`src/rtl/alu_retire_stage.sv`:
```
// Retire stage behind the 20-bit ALU: register file writeback, 4-bit status, jump resolution and trap mode.
// Optional build macro RETIRE_COUNT_EN adds a 16-bit wrapping count of accepted requests (retire_cnt).

module alu_retire_reg #(
  parameter int DATA_W = 20
) (
  input  logic              clk,
  input  logic              rst,
  input  logic              we_i,
  input  logic [DATA_W-1:0] d_i,
  output logic [DATA_W-1:0] q_o
);
  logic [DATA_W-1:0] q_q;

  always_ff @(posedge clk or posedge rst) begin
    if (rst)       q_q <= '0;
    else if (we_i) q_q <= d_i;
  end

  assign q_o = q_q;
endmodule

module alu_retire_stage #(
  parameter int DATA_W = 20,
  parameter int NREG   = 8,
  parameter int REG_AW = 3
) (
  input  logic              clk,
  input  logic              rst,
  input  logic              in_valid,
  output logic              in_ready,
  input  logic [2:0]        in_kind,
  input  logic [REG_AW-1:0] in_dest,
  input  logic [DATA_W-1:0] in_result,
  input  logic              in_flag_we,
  input  logic [3:0]        in_flags,
  input  logic [REG_AW-1:0] rd_addr,
  output logic [DATA_W-1:0] rd_data,
  output logic [3:0]        status,
  output logic              br_taken,
  output logic [DATA_W-1:0] br_target,
  output logic              trap,
`ifdef RETIRE_COUNT_EN
  output logic [15:0]       retire_cnt,
`endif
  input  logic              trap_clr
);
  localparam logic [2:0] K_WB  = 3'd0, K_LSR = 3'd1, K_XSR = 3'd2, K_JMP = 3'd3,
                         K_JZ  = 3'd4, K_JS  = 3'd5, K_JZS = 3'd6, K_TRAP = 3'd7;

  typedef enum logic [1:0] {RUN, FLUSH, TRAP} state_t;

  state_t                       state_q, state_d;
  logic [3:0]                   status_q, status_d;
  logic                         br_taken_q;
  logic [DATA_W-1:0]            br_target_q;
  logic [NREG-1:0][DATA_W-1:0]  regs_q;

  logic acc, wb_we, take;

  assign in_ready = (state_q == RUN);
  assign acc      = in_valid && in_ready;
  assign wb_we    = acc && (in_kind == K_WB);

  // Jump condition sees the status held before this instruction retires.
  always_comb begin
    take = 1'b0;
    if (acc) begin
      unique case (in_kind)
        K_JMP:   take = 1'b1;
        K_JZ:    take = status_q[0];
        K_JS:    take = status_q[2];
        K_JZS:   take = status_q[0] | status_q[2];
        default: take = 1'b0;
      endcase
    end
  end

  always_comb begin
    status_d = status_q;
    if (acc) begin
      unique case (in_kind)
        K_WB:    if (in_flag_we) status_d = in_flags;
        K_LSR:   status_d = in_result[3:0];
        K_XSR:   status_d = status_q ^ in_result[3:0];
        default: status_d = status_q;
      endcase
    end
  end

  // Trap entry only happens from RUN and trap_clr only acts in TRAP, so entry always wins.
  always_comb begin
    state_d = state_q;
    unique case (state_q)
      RUN: begin
        if (acc && in_kind == K_TRAP) state_d = TRAP;
        else if (take)                state_d = FLUSH;
      end
      FLUSH:   state_d = RUN;
      TRAP:    if (trap_clr) state_d = RUN;
      default: state_d = RUN;
    endcase
  end

  always_ff @(posedge clk or posedge rst) begin
    if (rst) begin
      state_q     <= RUN;
      status_q    <= '0;
      br_taken_q  <= 1'b0;
      br_target_q <= '0;
    end else begin
      state_q    <= state_d;
      status_q   <= status_d;
      br_taken_q <= take;
      if (take) br_target_q <= in_result;
    end
  end

  for (genvar g = 0; g < NREG; g++) begin : g_reg
    alu_retire_reg #(.DATA_W(DATA_W)) u_reg (
      .clk  (clk),
      .rst  (rst),
      .we_i (wb_we && (in_dest == REG_AW'(g))),
      .d_i  (in_result),
      .q_o  (regs_q[g])
    );
  end

  // Write-first: a same-cycle writeback to the read address is forwarded.
  assign rd_data   = (wb_we && in_dest == rd_addr) ? in_result : regs_q[rd_addr];
  assign status    = status_q;
  assign br_taken  = br_taken_q;
  assign br_target = br_target_q;
  assign trap      = (state_q == TRAP);

`ifdef RETIRE_COUNT_EN
  logic [15:0] cnt_q;

  always_ff @(posedge clk or posedge rst) begin
    if (rst)      cnt_q <= '0;
    else if (acc) cnt_q <= cnt_q + 16'd1;
  end

  assign retire_cnt = cnt_q;
`endif
endmodule
```
`config.mk`:
```
export PLATFORM = asap7
export DESIGN_NAME = alu_retire_stage
export DESIGN_NICKNAME = d
export VERILOG_FILES = /design/src/rtl/alu_retire_stage.sv
export SDC_FILE = /design/constraint.sdc
export NUM_CORES = 1
export LEC_CHECK = 0
export BUFFER_PORTS_ARGS = -buffer_cell BUFx4_ASAP7_75t_R
export CORE_ASPECT_RATIO = 0.7
export CORE_MARGIN = 2.5
export CORE_UTILIZATION = 50
export CORNER = TC
export DETAILED_ROUTE_END_ITERATION = 7
export PLACE_DENSITY = 0.7
export SYNTH_ARGS = -nofsm -noshare
export SYNTH_HDL_FRONTEND = slang
export SYNTH_SLANG_ARGS = --single-unit
export TNS_END_PERCENT = 20
```
`constraint.sdc`:
```
# times in ps, capacitances in fF
create_clock -name clk -period 840 [get_ports clk]
set_input_delay 126 -clock clk [delete_from_list [all_inputs] [get_ports clk]]
set_output_delay 126 -clock clk [all_outputs]
set_load 3 [all_outputs]
```
-- Word-level counts from Yosys, hierarchy flattened
Cells that the tools add are included.
- flip-flop bits (word level): 187
- input port bits: 38
- output and inout port bits: 47
- $lt $le $gt $ge: 1
- equal/unequal tests: 19
- muxes and demuxes: 11
- bitwise logic cells: 2
- reduce and logical (&&, ||, !) cells: 18
- operator list (kind ; count):
    binary-select mux 20 bit (select 3 bit) ; 1
    two-way mux 20 bit ; 2
    == test 3 bit (second input constant) ; 8
    == test 3 x 2 -> 1 bit (second input constant) ; 4
    logical AND 1 bit ; 12
    one-hot mux 4 bit (3 select lines) ; 1
    == test 3 x 1 -> 1 bit (second input constant) ; 2
    logical NOT 3 bit ; 2
    two-way mux 2 bit ; 3
    < comparator 3 x 4 -> 1 bit (second input constant) ; 1
    two-way mux 4 bit ; 1
    one-hot mux 1 bit (4 select lines) ; 1
    one-hot mux 2 bit (2 select lines) ; 1
    bitwise XOR 4 bit ; 1
    == test 3 bit ; 1
    inequality test 3 x 1 -> 1 bit (second input constant) ; 1
    AND reduction 3 bit ; 1
    nonzero test 3 bit ; 1
    == test 2 bit (second input constant) ; 1
    logical NOT 2 bit ; 1
    inequality test 2 x 1 -> 1 bit (second input constant) ; 1
    inequality test 2 bit (second input constant) ; 1
    AND reduction 2 bit ; 1
    two-way mux 1 bit ; 1
    bitwise OR 1 bit ; 1

-- Logic depth before layout (Yosys ltp)
Gate-level depths: netlist of the first run.
- depth in word-level cells: 6
- depth in mapped cells: 7
- gate-level depth less buffers: 5

-- Hierarchy
From an unflattened synthesis of the first run, not the netlist that was laid out.
- cells, all modules: 1307
- area total of the unflattened synthesis: 158.266 µm²
- modules (own cells, without submodules) (module ; times used ; cells each ; area an instance (µm²) ; seq. area each (µm²)):
    alu_retire_reg ; 8 ; 106 ; 13.676 ; 7.582
    alu_retire_stage ; 1 ; 459 ; 48.858 ; 10.235

-- Worst setup path before layout of the first run
No wires, ideal clock.
- kind: input-to-output
- start point: input rd_addr[0]
- end point: output rd_data[0]
- data arrival time: 312.6 ps
- required time: 714.0 ps
- path slack: 401.4 ps
- cell stages on the path: 7
- path buffers: 3
- path through: BUFx2 > BUFx4f > BUFx4f > NAND2x1 > OA211x2 > OR4x1 > AO21x1
- cells in the longest elaborated chain, start to end: 3
- RTL lines (item ; line ; RTL):
    from (decl) ; 37 ; input logic [REG_AW-1:0] rd_addr,
    binary-select mux 20 bit (select 3 bit) or == test 3 bit (tied branches) ; 130 ; assign rd_data = (wb_we && in_dest == rd_addr) ? in_result : regs_q[rd_addr];
    two-way mux 20 bit (implied by the code) or logical AND 1 bit (tied branches) ; 130 ;
    two-way mux 20 bit * ; 130 ;
    to (decl) ; 38 ; output logic [DATA_W-1:0] rd_data,
Mark *: on every way between the ends. The rest lies on a longest branch, timed or not. The select of a mux whose other input is x is not followed.

-- Worst setup path after layout of the first run
- start point: input rd_addr[0]
- end point: output rd_data[12]
Same word-level chain as after synthesis.

==> flow_metrics.tcl, run 1 <==
set metrics [dict create \
    numCtsBuffers 17 \
    wirelength_mm 3.06 \
    path_cells "BUFx4, XOR2x2, OR3x1, NOR2x1, AND2x2, AO21x1, BUFx4" \
    m4_wirelength_um 334 \
    ctsResizeCount 0 \
    coreArea_um2 285 \
    drt_iter0_drc 257 \
    start_util_pct 51.1 \
    syn_area_per_cell_um2 0.141 \
    seqPwrFrac_pct 45.3 \
    power_uw 710 \
    seq_area_frac_synth_pct 48.7 \
    postSynthCellCount 1030 \
    skew_ps 6.06 \
    std_cell_rows 52 \
    routedLengthm2_mm 1.25 \
    ys_seq_elements 187 \
    fin_nets 1277 \
    fin_tns_setup_ps 0 \
    final_max_slew_viol_count 0 \
    dpl_cell_area_um2 159 \
    areaGrowthSynthToFinish_pct 12.5 \
    diodes 0 \
    wire_per_inst_um 2.26 \
    hold_class "input port to asynchronous set/reset pin" \
    maxSlewHeadroom_pct 18.5 \
    setup_viol 0 \
    drive_gt1_share_pct 35.3 \
    power-per-cell-area_nw_per_um2 4340 \
    switchingPower_uw 205 \
    drt_pass1_iterations 3 \
    comb_power_share_pct 24.9 \
    dp_cells 1324 \
    grt.overflow.total 0 \
    postCtsSetupRepairBufs 0 \
    route.detailed.drc 0 \
    status "complete, no violations" \
    startpoint_type "input port" \
    cpMaxStageDelayCell "NOR2x1" \
    gp_congestion 0.529 \
    die-area_um2 489 \
    post-route-min-period_ps 585 \
    cp.required_ps 714 \
    via_count 9859 \
    cts_max_path_buffers 2 \
    stdcell_area_um2 164 \
    grt_pass1_vias 8489 \
    dp_hpwl_mm 1.84 \
    grt_max_degree 101 \
    endpoint_kind "output port" \
    netlist_area_um2 146 \
    synth_cell_types 25 \
    cts-root-buf "BUFx4" \
    drv_cap 0 \
    timing.final.crit_share_pct 69.6 \
    die_h_um 19.3 \
    grt_pass1_wl_mm 4.73 \
    hold_ws_ps 68.9 \
    path_max_fanout 41 \
    cp_slowest_stage_delay_ps 82 \
    p_clk_share_pct 29.9 \
    insertion_delay_ps 88 \
    ctsHtreeMaxLevel 4 \
    cp.arrival_ps 459 \
    p_int_uw 505 \
    ios 85 \
    critPathMostFrequentCell "BUFx4" \
    die_x_um 25.4 \
    viasPerCell 7.27 \
    clkTransAtPathRegs_ps 17 \
    hold_violations 0 \
    synth_warnings 1 \
    peakVddDrop_v 0.00146 \
    fmax_ghz 1.71 \
    worstSetupPathType "input port to output port" \
    rsz0062_at_grt "no" \
    grtUsageTotal_pct 7.59 \
    ant_nets 0 \
    cts.sinks 187 \
    fin_cells 1356 \
    worst_pin_slew_ps 261 \
    port_buffers 84 \
    p_leak_nw 127 \
    cts_tree "done" \
    m3_length_mm 1.36 \
    p_sw_share_pct 28.9 \
    hold_buffers 0 \
]
## flip-flops by register name, indices dropped and copies added, names as in the netlist
| signal | cells |
|---|---|
| g.u_reg.q_o | 160 |
| state_q | 2 |
| status | 4 |
| br_taken | 1 |
| br_target | 20 |
## power groups by stage
stage	sequential, mW	combinational, mW	clock [mW]
finish	0.321	0.177	0.212
floorplan	0.328	0.139	0
detailed placement	0.327	0.177	0
global route	0.323	0.187	0.222
global placement	0.327	0.176	0
CTS	0.321	0.178	0.214
## cell usage in the layout, fill, tap and decap left out, drive strengths merged
cell / n
AND2: 25
AND3: 2
AND4: 1
AO21: 26
AO22: 4
AO32: 4
BUF: 118
DFFASRHQN: 187
INV: 125
NAND2: 241
NAND3: 1
NOR2: 4
OA21: 182
OA211: 80
OAI21: 4
OR2: 24
OR3: 10
OR4: 21
OR5: 2
TIEHI: 187
XNOR2: 1
XOR2: 3
## cell families (layout without fill, tap and decap cells)
group	count (synthesis)	in the layout	share of synthesized area, %
DFF	187	187	48.7
other	1	187	0.0300
xor gates and xnor gates	4	4	0.441
AOI/OAI and AO/OA	300	300	21.7
buffers and inverters	207	243	8.90
and+or+nand+nor	331	331	20.2
## through the flow
stage	setup slack, ps	utilization, %
floorplan	203	-
global placement	275	55.6
detailed placement	271	55.6
CTS	271	57.4
global route	255	57.4
finish	255	57.4
## routing by layer
metal | GRT usage (%) | share of wire (%) | vias to the layer above
M5 | 2.31 | 3.5 | 0
M6 | 0 | 0 | 0
M2 | 19.1 | 41 | 5597
M7 | 0 | 0 | -
M1 | - | - | 3579
M3 | 13.6 | 45 | 601
M4 | 2.37 | 11 | 82
## Yosys cell counts, drive strengths merged
| master | number | area [um2] |
|---|---|---|
| OA21 | 182 | 18.6 |
| INV | 117 | 5.12 |
| OA211 | 80 | 9.33 |
| AND3 | 2 | 0.175 |
| XOR2 | 3 | 0.481 |
| TIEHI | 1 | 0.0437 |
| AO32 | 4 | 0.467 |
| NAND3 | 1 | 0.160 |
| XNOR2 | 1 | 0.160 |
| DFFASRHQN | 187 | 70.9 |
| OR3 | 10 | 0.875 |
| OR4 | 21 | 2.14 |
| NAND2 | 241 | 21.1 |
| OR2 | 24 | 2.10 |
| AO21 | 26 | 2.27 |
| BUF | 90 | 7.84 |
| AND4 | 1 | 0.102 |
| AND2 | 25 | 2.19 |
| OR5 | 2 | 0.233 |
| NOR2 | 4 | 0.350 |
| OAI21 | 4 | 0.467 |
| AO22 | 4 | 0.525 |
## worst paths after layout
kind | from | endpoint | slack (ps) | cells after the start
setup / recovery | rd_addr[0] | rd_data[12] | 255 | 7
hold / removal | rst | br_target[5]$_DFFE_PP0P_ | 69 | 2
setup reg to reg | state_q[1]$_DFFE_PP0P_ | g_reg[1].u_reg.q_o[3]$_DFFE_PP0P_ | 445 | 6
hold reg to reg | g_reg[4].u_reg.q_o[17]$_DFFE_PP0P_ | g_reg[4].u_reg.q_o[17]$_DFFE_PP0P_ | 70 | 2
max in group asynchronous | rst | br_target[17]$_DFFE_PP0P_ | 591 | 3
min in group clk | trap_clr | state_q[1]$_DFFE_PP0P_ | 69 | 3
## layout make-up
| type | instances | area (um2) |
|---|---|---|
| fillers | 1538 | 121 |
| flip-flops and latches | 187 | 70.9 |
| well taps | 104 | 3.03 |
| clock inverters | 8 | 0.671 |
| tie cells | 187 | 8.18 |
| repair buffers | 94 | 9.56 |
| clock buffers | 24 | 4.55 |
| inverters | 117 | 5.16 |
| multi-input cells | 635 | 61.7 |
## worst max-delay path: cells and delay by family
kind | cells | cell delay (ps)
compound gates | 1 | 16
xor+xnor | 1 | 49
buf+inv | 2 | 70
simple gates | 3 | 159
No activity file was read; power rests on OpenSTA's default activity.
==> inputs of run 2 (changes only) <==
- clock period: 840 -> 600 ps (I/O delays scaled with it)
==> run 2 against run 1 <==
Net effect: critical path type unchanged; sequential power rose by 40%; non-clock buffer count rose by 4; cell count rose by 0.29%; combinational power rose by 41%; the run now ends with max-slew violations unresolved; hold slack got worse by 41 ps; routed wire length rose by 4.9%; critical endpoint unchanged; register-to-register slack got worse by 240 ps; clock-buffer cell count fell by 6; sequential share of layout area fell by 0.23 points.
==> flow_metrics.tcl, run 2 (synthesis results as in run 1) <==
set metrics [dict create \
    status "finished, violations left" \
    violations "max-slew violations" \
    final_max_slew_viol_count 20 \
    grt_pass1_wl_mm 4.83 \
    fin_tns_setup_ps 0 \
    cts_tree "done" \
    port_buffers 84 \
    path_max_fanout 158 \
    worst_pin_slew_ps 327 \
    route.detailed.drc 0 \
    final_common_cell "NAND2x1" \
    largest_register_ffs 160 \
    p_leak_nw 128 \
    clkTransAtPathRegs_ps 18 \
    worstSetupPathType "input port to output port" \
    power-per-cell-area_nw_per_um2 6000 \
    cp_slowest_stage_delay_ps 87 \
    die-area_um2 489 \
    peakVddDrop_v 0.00230 \
    place_ws_ps 145 \
    final_cell_mix "241 x NAND2x1, 187 x DFFASRHQNx1, 187 x TIEHIx1" \
    setup_slack_ps 74.3 \
    cp.arrival_ps 436 \
    postCtsSetupRepairBufs 0 \
    die_h_um 19.3 \
    ctsResizeCount 0 \
    via_count 10100 \
    cpMaxStageDelayCell "OA211x2" \
    skew_ps 7.56 \
    cts.sinks 187 \
    hold_violations 0 \
    worst-r2r-cell-count 6 \
    numCtsBuffers 17 \
    rsz0062_at_grt "no" \
    drt_iter0_drc 259 \
    fin_nets 1281 \
    ctsHtreeMaxLevel 4 \
    grt_max_degree 159 \
    diodes 0 \
    wirelength_mm 3.21 \
    setup_viol 0 \
    drive_gt1_share_pct 35.5 \
    viasPerCell 7.43 \
    coreArea_um2 285 \
    wire_per_inst_um 2.36 \
    post-route-min-period_ps 526 \
    cts_max_path_buffers 2 \
    insertion_delay_ps 89 \
    grtUsageTotal_pct 7.84 \
    ios 85 \
    std_cell_rows 52 \
    cp.required_ps 510 \
    drv_cap 0 \
    timing.final.crit_share_pct 87.6 \
    hold_class "input port to asynchronous set/reset pin" \
    die_x_um 25.4 \
    stdcell_area_um2 165 \
    hold_buffers 0 \
    dp_hpwl_mm 2.00 \
    grt_pass1_vias 8401 \
    path_cells "BUFx4, BUFx10, OA211x2, OR4x1, AO21x1, BUFx4" \
    gp_congestion 0.541 \
    grt.overflow.total 0 \
    m4_wirelength_um 410 \
    m3_length_mm 1.43 \
    routedLengthm2_mm 1.27 \
    critPathMostFrequentCell "BUFx4" \
    fmax_ghz 1.90 \
    endpoint_kind "output port" \
    ant_nets 0 \
    startpoint_type "input port" \
    maxSlewHeadroom_pct -2.28 \
    areaGrowthSynthToFinish_pct 13.1 \
    dpl_cell_area_um2 159 \
    cts-root-buf "BUFx4" \
    drt_pass1_iterations 2 \
    start_util_pct 51.1 \
]
==> run 2: through the flow <==
step                      power (mW)  instances  utilization [%]  hold WS (ps)
after floorplan                0.651       1216                -          68.8
after global placement         0.706       1328             55.8          70.3
after detailed placement       0.708       1328             55.8          70.1
after CTS                      0.992       1360             57.7          28.1
after global routing            1.02       1360             57.7          24.6
final                          0.988       1360             57.7          28.3
==> run 2: power breakdown <==
group,switching (mW),internal [mW],leakage [nW]
logic,0.114,0.135,83.6
clock network,0.152,0.137,6.98
registers,0.0382,0.412,37.3
==> run 2: per-layer routing <==
metal | share of wire [%] | vias to the layer above | global-route usage (%)
M7 | 0 | - | 0
M6 | 0 | 0 | 0
M5 | 3.0 | 0 | 2.02
M4 | 13 | 75 | 3.13
M3 | 45 | 715 | 14.1
M2 | 39 | 5726 | 19.3
M1 | - | 3587 | -
==> run 2: cell type report <==
cell class                      count  area, um2
Fill cell                        1494        120
Tie cell                          187       8.18
Inverter                          117       5.18
Clock inverter                     14       2.00
Timing Repair Buffer               98       10.1
Sequential cell                   187       70.9
Multi-Input combinational cell    635       61.7
Clock buffer                       18       3.57
Tap cell                          104       3.03
==> run 2: worst paths after layout <==
| path | from | to | slack, ps |
|---|---|---|---|
| worst max-delay path | rd_addr[0] | rd_data[12] | 74 |
| worst min-delay path | rst | g_reg[0].u_reg.q_o[6]$_DFFE_PP0P_ | 28 |
| worst max register to register | state_q[0]$_DFFE_PP0P_ | g_reg[2].u_reg.q_o[8]$_DFFE_PP0P_ | 210 |
| worst min register to register | g_reg[2].u_reg.q_o[4]$_DFFE_PP0P_ | g_reg[2].u_reg.q_o[4]$_DFFE_PP0P_ | 70 |
| max in group asynchronous | rst | g_reg[6].u_reg.q_o[14]$_DFFE_PP0P_ | 408 |
| min in group clk | trap_clr | state_q[1]$_DFFE_PP0P_ | 31 |
==> run 2: worst max-delay path, delay by kind of cell <==
kind / cells / cell delay [ps]
simple gates: 1 / 42
compound gates: 2 / 109
buf+inv: 3 / 93
==> inputs of run 3 (changes only) <==
- CORE_ASPECT_RATIO: 0.7 -> 1.5
- PLACE_DENSITY: 0.7 -> 0.78
- SYNTH_HIERARCHICAL: default -> 1
- SYNTH_MINIMUM_KEEP_SIZE: default -> 0
==> run 3 against run 2 <==
Net effect: the flow now finishes without violations; critical path depth did not move; first-iteration DRC count shrank 27%; non-clock buffer count did not move; sequential power is 5.8% lower; clock skew fell by 0.87 ps; global-route usage is 0.42 points higher; clock-buffer cell count rose by 8; core utilization rose by 0.80 points; largest power group unchanged.
==> flow_metrics.tcl, run 3 <==
set metrics [dict create \
    p_sw_share_pct 29.4 \
    maxSlewHeadroom_pct 23.5 \
    endpoint_kind "output port" \
    grt_pass1_vias 10300 \
    seq_area_frac_synth_pct 44.8 \
    grt.overflow.total 0 \
    p_clk_share_pct 32.9 \
    wire_per_inst_um 2.08 \
    areaGrowthSynthToFinish_pct 14.2 \
    syn_area_per_cell_um2 0.121 \
    post-route-min-period_ps 483 \
    switchingPower_uw 338 \
    peakVddDrop_v 0.00226 \
    fill_cells 1650 \
    final_max_slew_viol_count 0 \
    cp-startpoint "state_q[1]$_DFFE_PP0P_" \
    drive_gt1_share_pct 31.0 \
    status "complete, no violations" \
    via_count 11000 \
    comb_power_share_pct 30.2 \
    cts_max_path_buffers 2 \
    netlist_area_um2 158 \
    setup_slack_ps 117 \
    dp_hpwl_mm 2.53 \
    drt_pass1_iterations 4 \
    cp.required_ps 510 \
    synth_top_area_share_pct 44.8 \
    worst-r2r-cell-count 7 \
    ys_async_sr_fraction_pct 100 \
    p_int_uw 811 \
    ctsResizeCount 0 \
    skew_ps 6.68 \
    hold_class "input port to flip-flop" \
    fin_cells 1701 \
    rsz0062_at_grt "no" \
    seqPwrFrac_pct 36.9 \
    cp.arrival_ps 393 \
    drt_iter0_drc 189 \
    r2r-end "g_reg[3].u_reg/q_o[1]$_DFFE_PP0P_" \
    cts-root-buf "BUFx8" \
    r2r_slack_ps 179 \
    hold_buffers 0 \
    dp_cells 1671 \
    startpoint_type "flip-flop" \
    synth_warnings 40 \
    yosys-top-cells-area "DFFASRHQNx1 45%, OA21x2 12%, INVx1 10%" \
    power_mw 1.15 \
    synth_commonest_cells "368 x INVx1, 187 x DFFASRHQNx1, 182 x OA21x2, 162 x NAND2x1, 88 x AO21x1" \
    ys_seq_elements 187 \
    place_ws_ps 122 \
    die_h_um 26.8 \
    drv_cap 0 \
    grt_max_degree 41 \
    crit_end "rd_data[10]" \
    insertion_delay_ps 79 \
    fmax_ghz 2.07 \
    gp_congestion 0.571 \
    stdcell_area_um2 181 \
    std_cell_rows 79 \
    worstSetupPathType "flip-flop to output port" \
    p_leak_nw 132 \
    diodes 0 \
    yosysMostFrequentCell "INVx1" \
    viasPerCell 6.48 \
    final_cell_mix "367 x INVx1, 187 x DFFASRHQNx1, 187 x TIEHIx1" \
    r2r_start "state_q[1]$_DFFE_PP0P_" \
    die_x_um 19.5 \
    power-per-cell-area_nw_per_um2 6360 \
    timing.final.crit_share_pct 80.5 \
    synth_cell_types 23 \
    numCtsBuffers 17 \
    dpl_cell_area_um2 174 \
    clkTransAtPathRegs_ps 13 \
    fin_nets 1570 \
    setup_viol 0 \
    grtUsageTotal_pct 8.26 \
    path_max_fanout 20 \
    postSynthCellCount 1307 \
    cts.sinks 187 \
    yosys.area.top_type "DFFASRHQNx1" \
    ant_nets 0 \
    wirelength_mm 3.54 \
    postCtsSetupRepairBufs 0 \
    hold_violations 0 \
    start_util_pct 51.3 \
    ios 85 \
    final_common_cell "INVx1" \
    port_buffers 84 \
    cts_tree "done" \
    route.detailed.drc 0 \
    yosys_most_used_dff "DFFASRHQNx1" \
    die-area_um2 523 \
    coreArea_um2 309 \
    largest_register_ffs 160 \
    grt_pass1_wl_mm 5.49 \
    worst_pin_slew_ps 245 \
    fin_tns_setup_ps 0 \
    ctsHtreeMaxLevel 4 \
]
## run 3: cell count changes in the layout (fill, tap and decap cells not counted), sizes merged, moves of 2 or more
cell / previous run / this run
OR4: 21 / 1
CKINVDC: 3 / 0
OR2: 24 / 43
INV: 128 / 372
OR5: 2 / 0
AND4: 1 / 21
OR3: 10 / 26
AND3: 2 / 9
NAND2: 241 / 162
OA211: 80 / 0
OA22: 0 / 20
BUF: 116 / 124
AND2: 25 / 83
AO21: 26 / 106
## run 3: power by group through the flow
stage | Sequential, mW | Combinational [mW] | Clock, mW
after floorplan | 0.426 | 0.270 | 0
after global placement | 0.429 | 0.341 | 0
after detailed placement | 0.430 | 0.344 | 0
after CTS | 0.424 | 0.347 | 0.380
after global routing | 0.427 | 0.364 | 0.391
final | 0.424 | 0.347 | 0.379
## run 3: worst min-delay path by stage
stage | start | depth (start not counted) | end
2_1_floorplan | g_reg[1].u_reg/q_o[0]$_DFFE_PP0P_ | 2 | g_reg[1].u_reg/q_o[0]$_DFFE_PP0P_
3_3_place_gp | g_reg[7].u_reg/q_o[15]$_DFFE_PP0P_ | 2 | g_reg[7].u_reg/q_o[15]$_DFFE_PP0P_
3_5_place_dp | g_reg[3].u_reg/q_o[18]$_DFFE_PP0P_ | 2 | g_reg[3].u_reg/q_o[18]$_DFFE_PP0P_
4_1_cts | trap_clr | 3 | state_q[1]$_DFFE_PP0P_
5_1_grt | trap_clr | 3 | state_q[1]$_DFFE_PP0P_
6_report | trap_clr | 3 | state_q[1]$_DFFE_PP0P_
## run 3: cell families (layout without fill, tap and decap cells)
group	after synthesis	after routing	share of synthesized area (%)
buf+inv	438	496	14.5
other cells	9	187	0.249
xor+xnor	4	4	0.415
simple gates	349	349	19.5
flops	187	187	44.8
compound gates	320	320	20.5
## run 3: through the flow
step                hold slack (ps)  utilization [%]
floorplan                      69.5                -
global placement               70.9             56.3
detailed placement             70.8             56.3
CTS                            40.3             58.5
global route                   39.3             58.5
finish                         43.0             58.5
## run 3: critical path, cell delays in order (launching register included)
cell,delay [ps]
DFFASRHQNx1,64
AND3x1,36
INVx1,20
OR2x2,34
NOR2x1,81
AO21x2,46
BUFx4,27
## run 3: per-layer routing
metal / wire length, um / global-route usage (%) / part of all wire [%] / up-vias
M4: 441 / 3.67 / 12 / 79
M7: 0 / 0 / 0 / -
M1: - / - / - / 4176
M5: 113 / 2.24 / 3.2 / 2
M6: 0 / 0 / 0 / 2
M3: 1820 / 17.9 / 51 / 684
M2: 1170 / 16.4 / 33 / 6082
## run 3: final cells by class
cell class / instances / area (um2) / area share (%)
inverters: 368 / 16.1 / 8.91
multi-input cells: 673 / 64.0 / 35.4
tie cells: 187 / 8.18 / 4.53
flip-flops and latches: 187 / 70.9 / 39.2
clock buffers: 26 / 6.63 / 3.67
clock inverters: 4 / 0.350 / 0.194
repair buffers: 98 / 9.97 / 5.52
well taps: 158 / 4.61 / 2.55
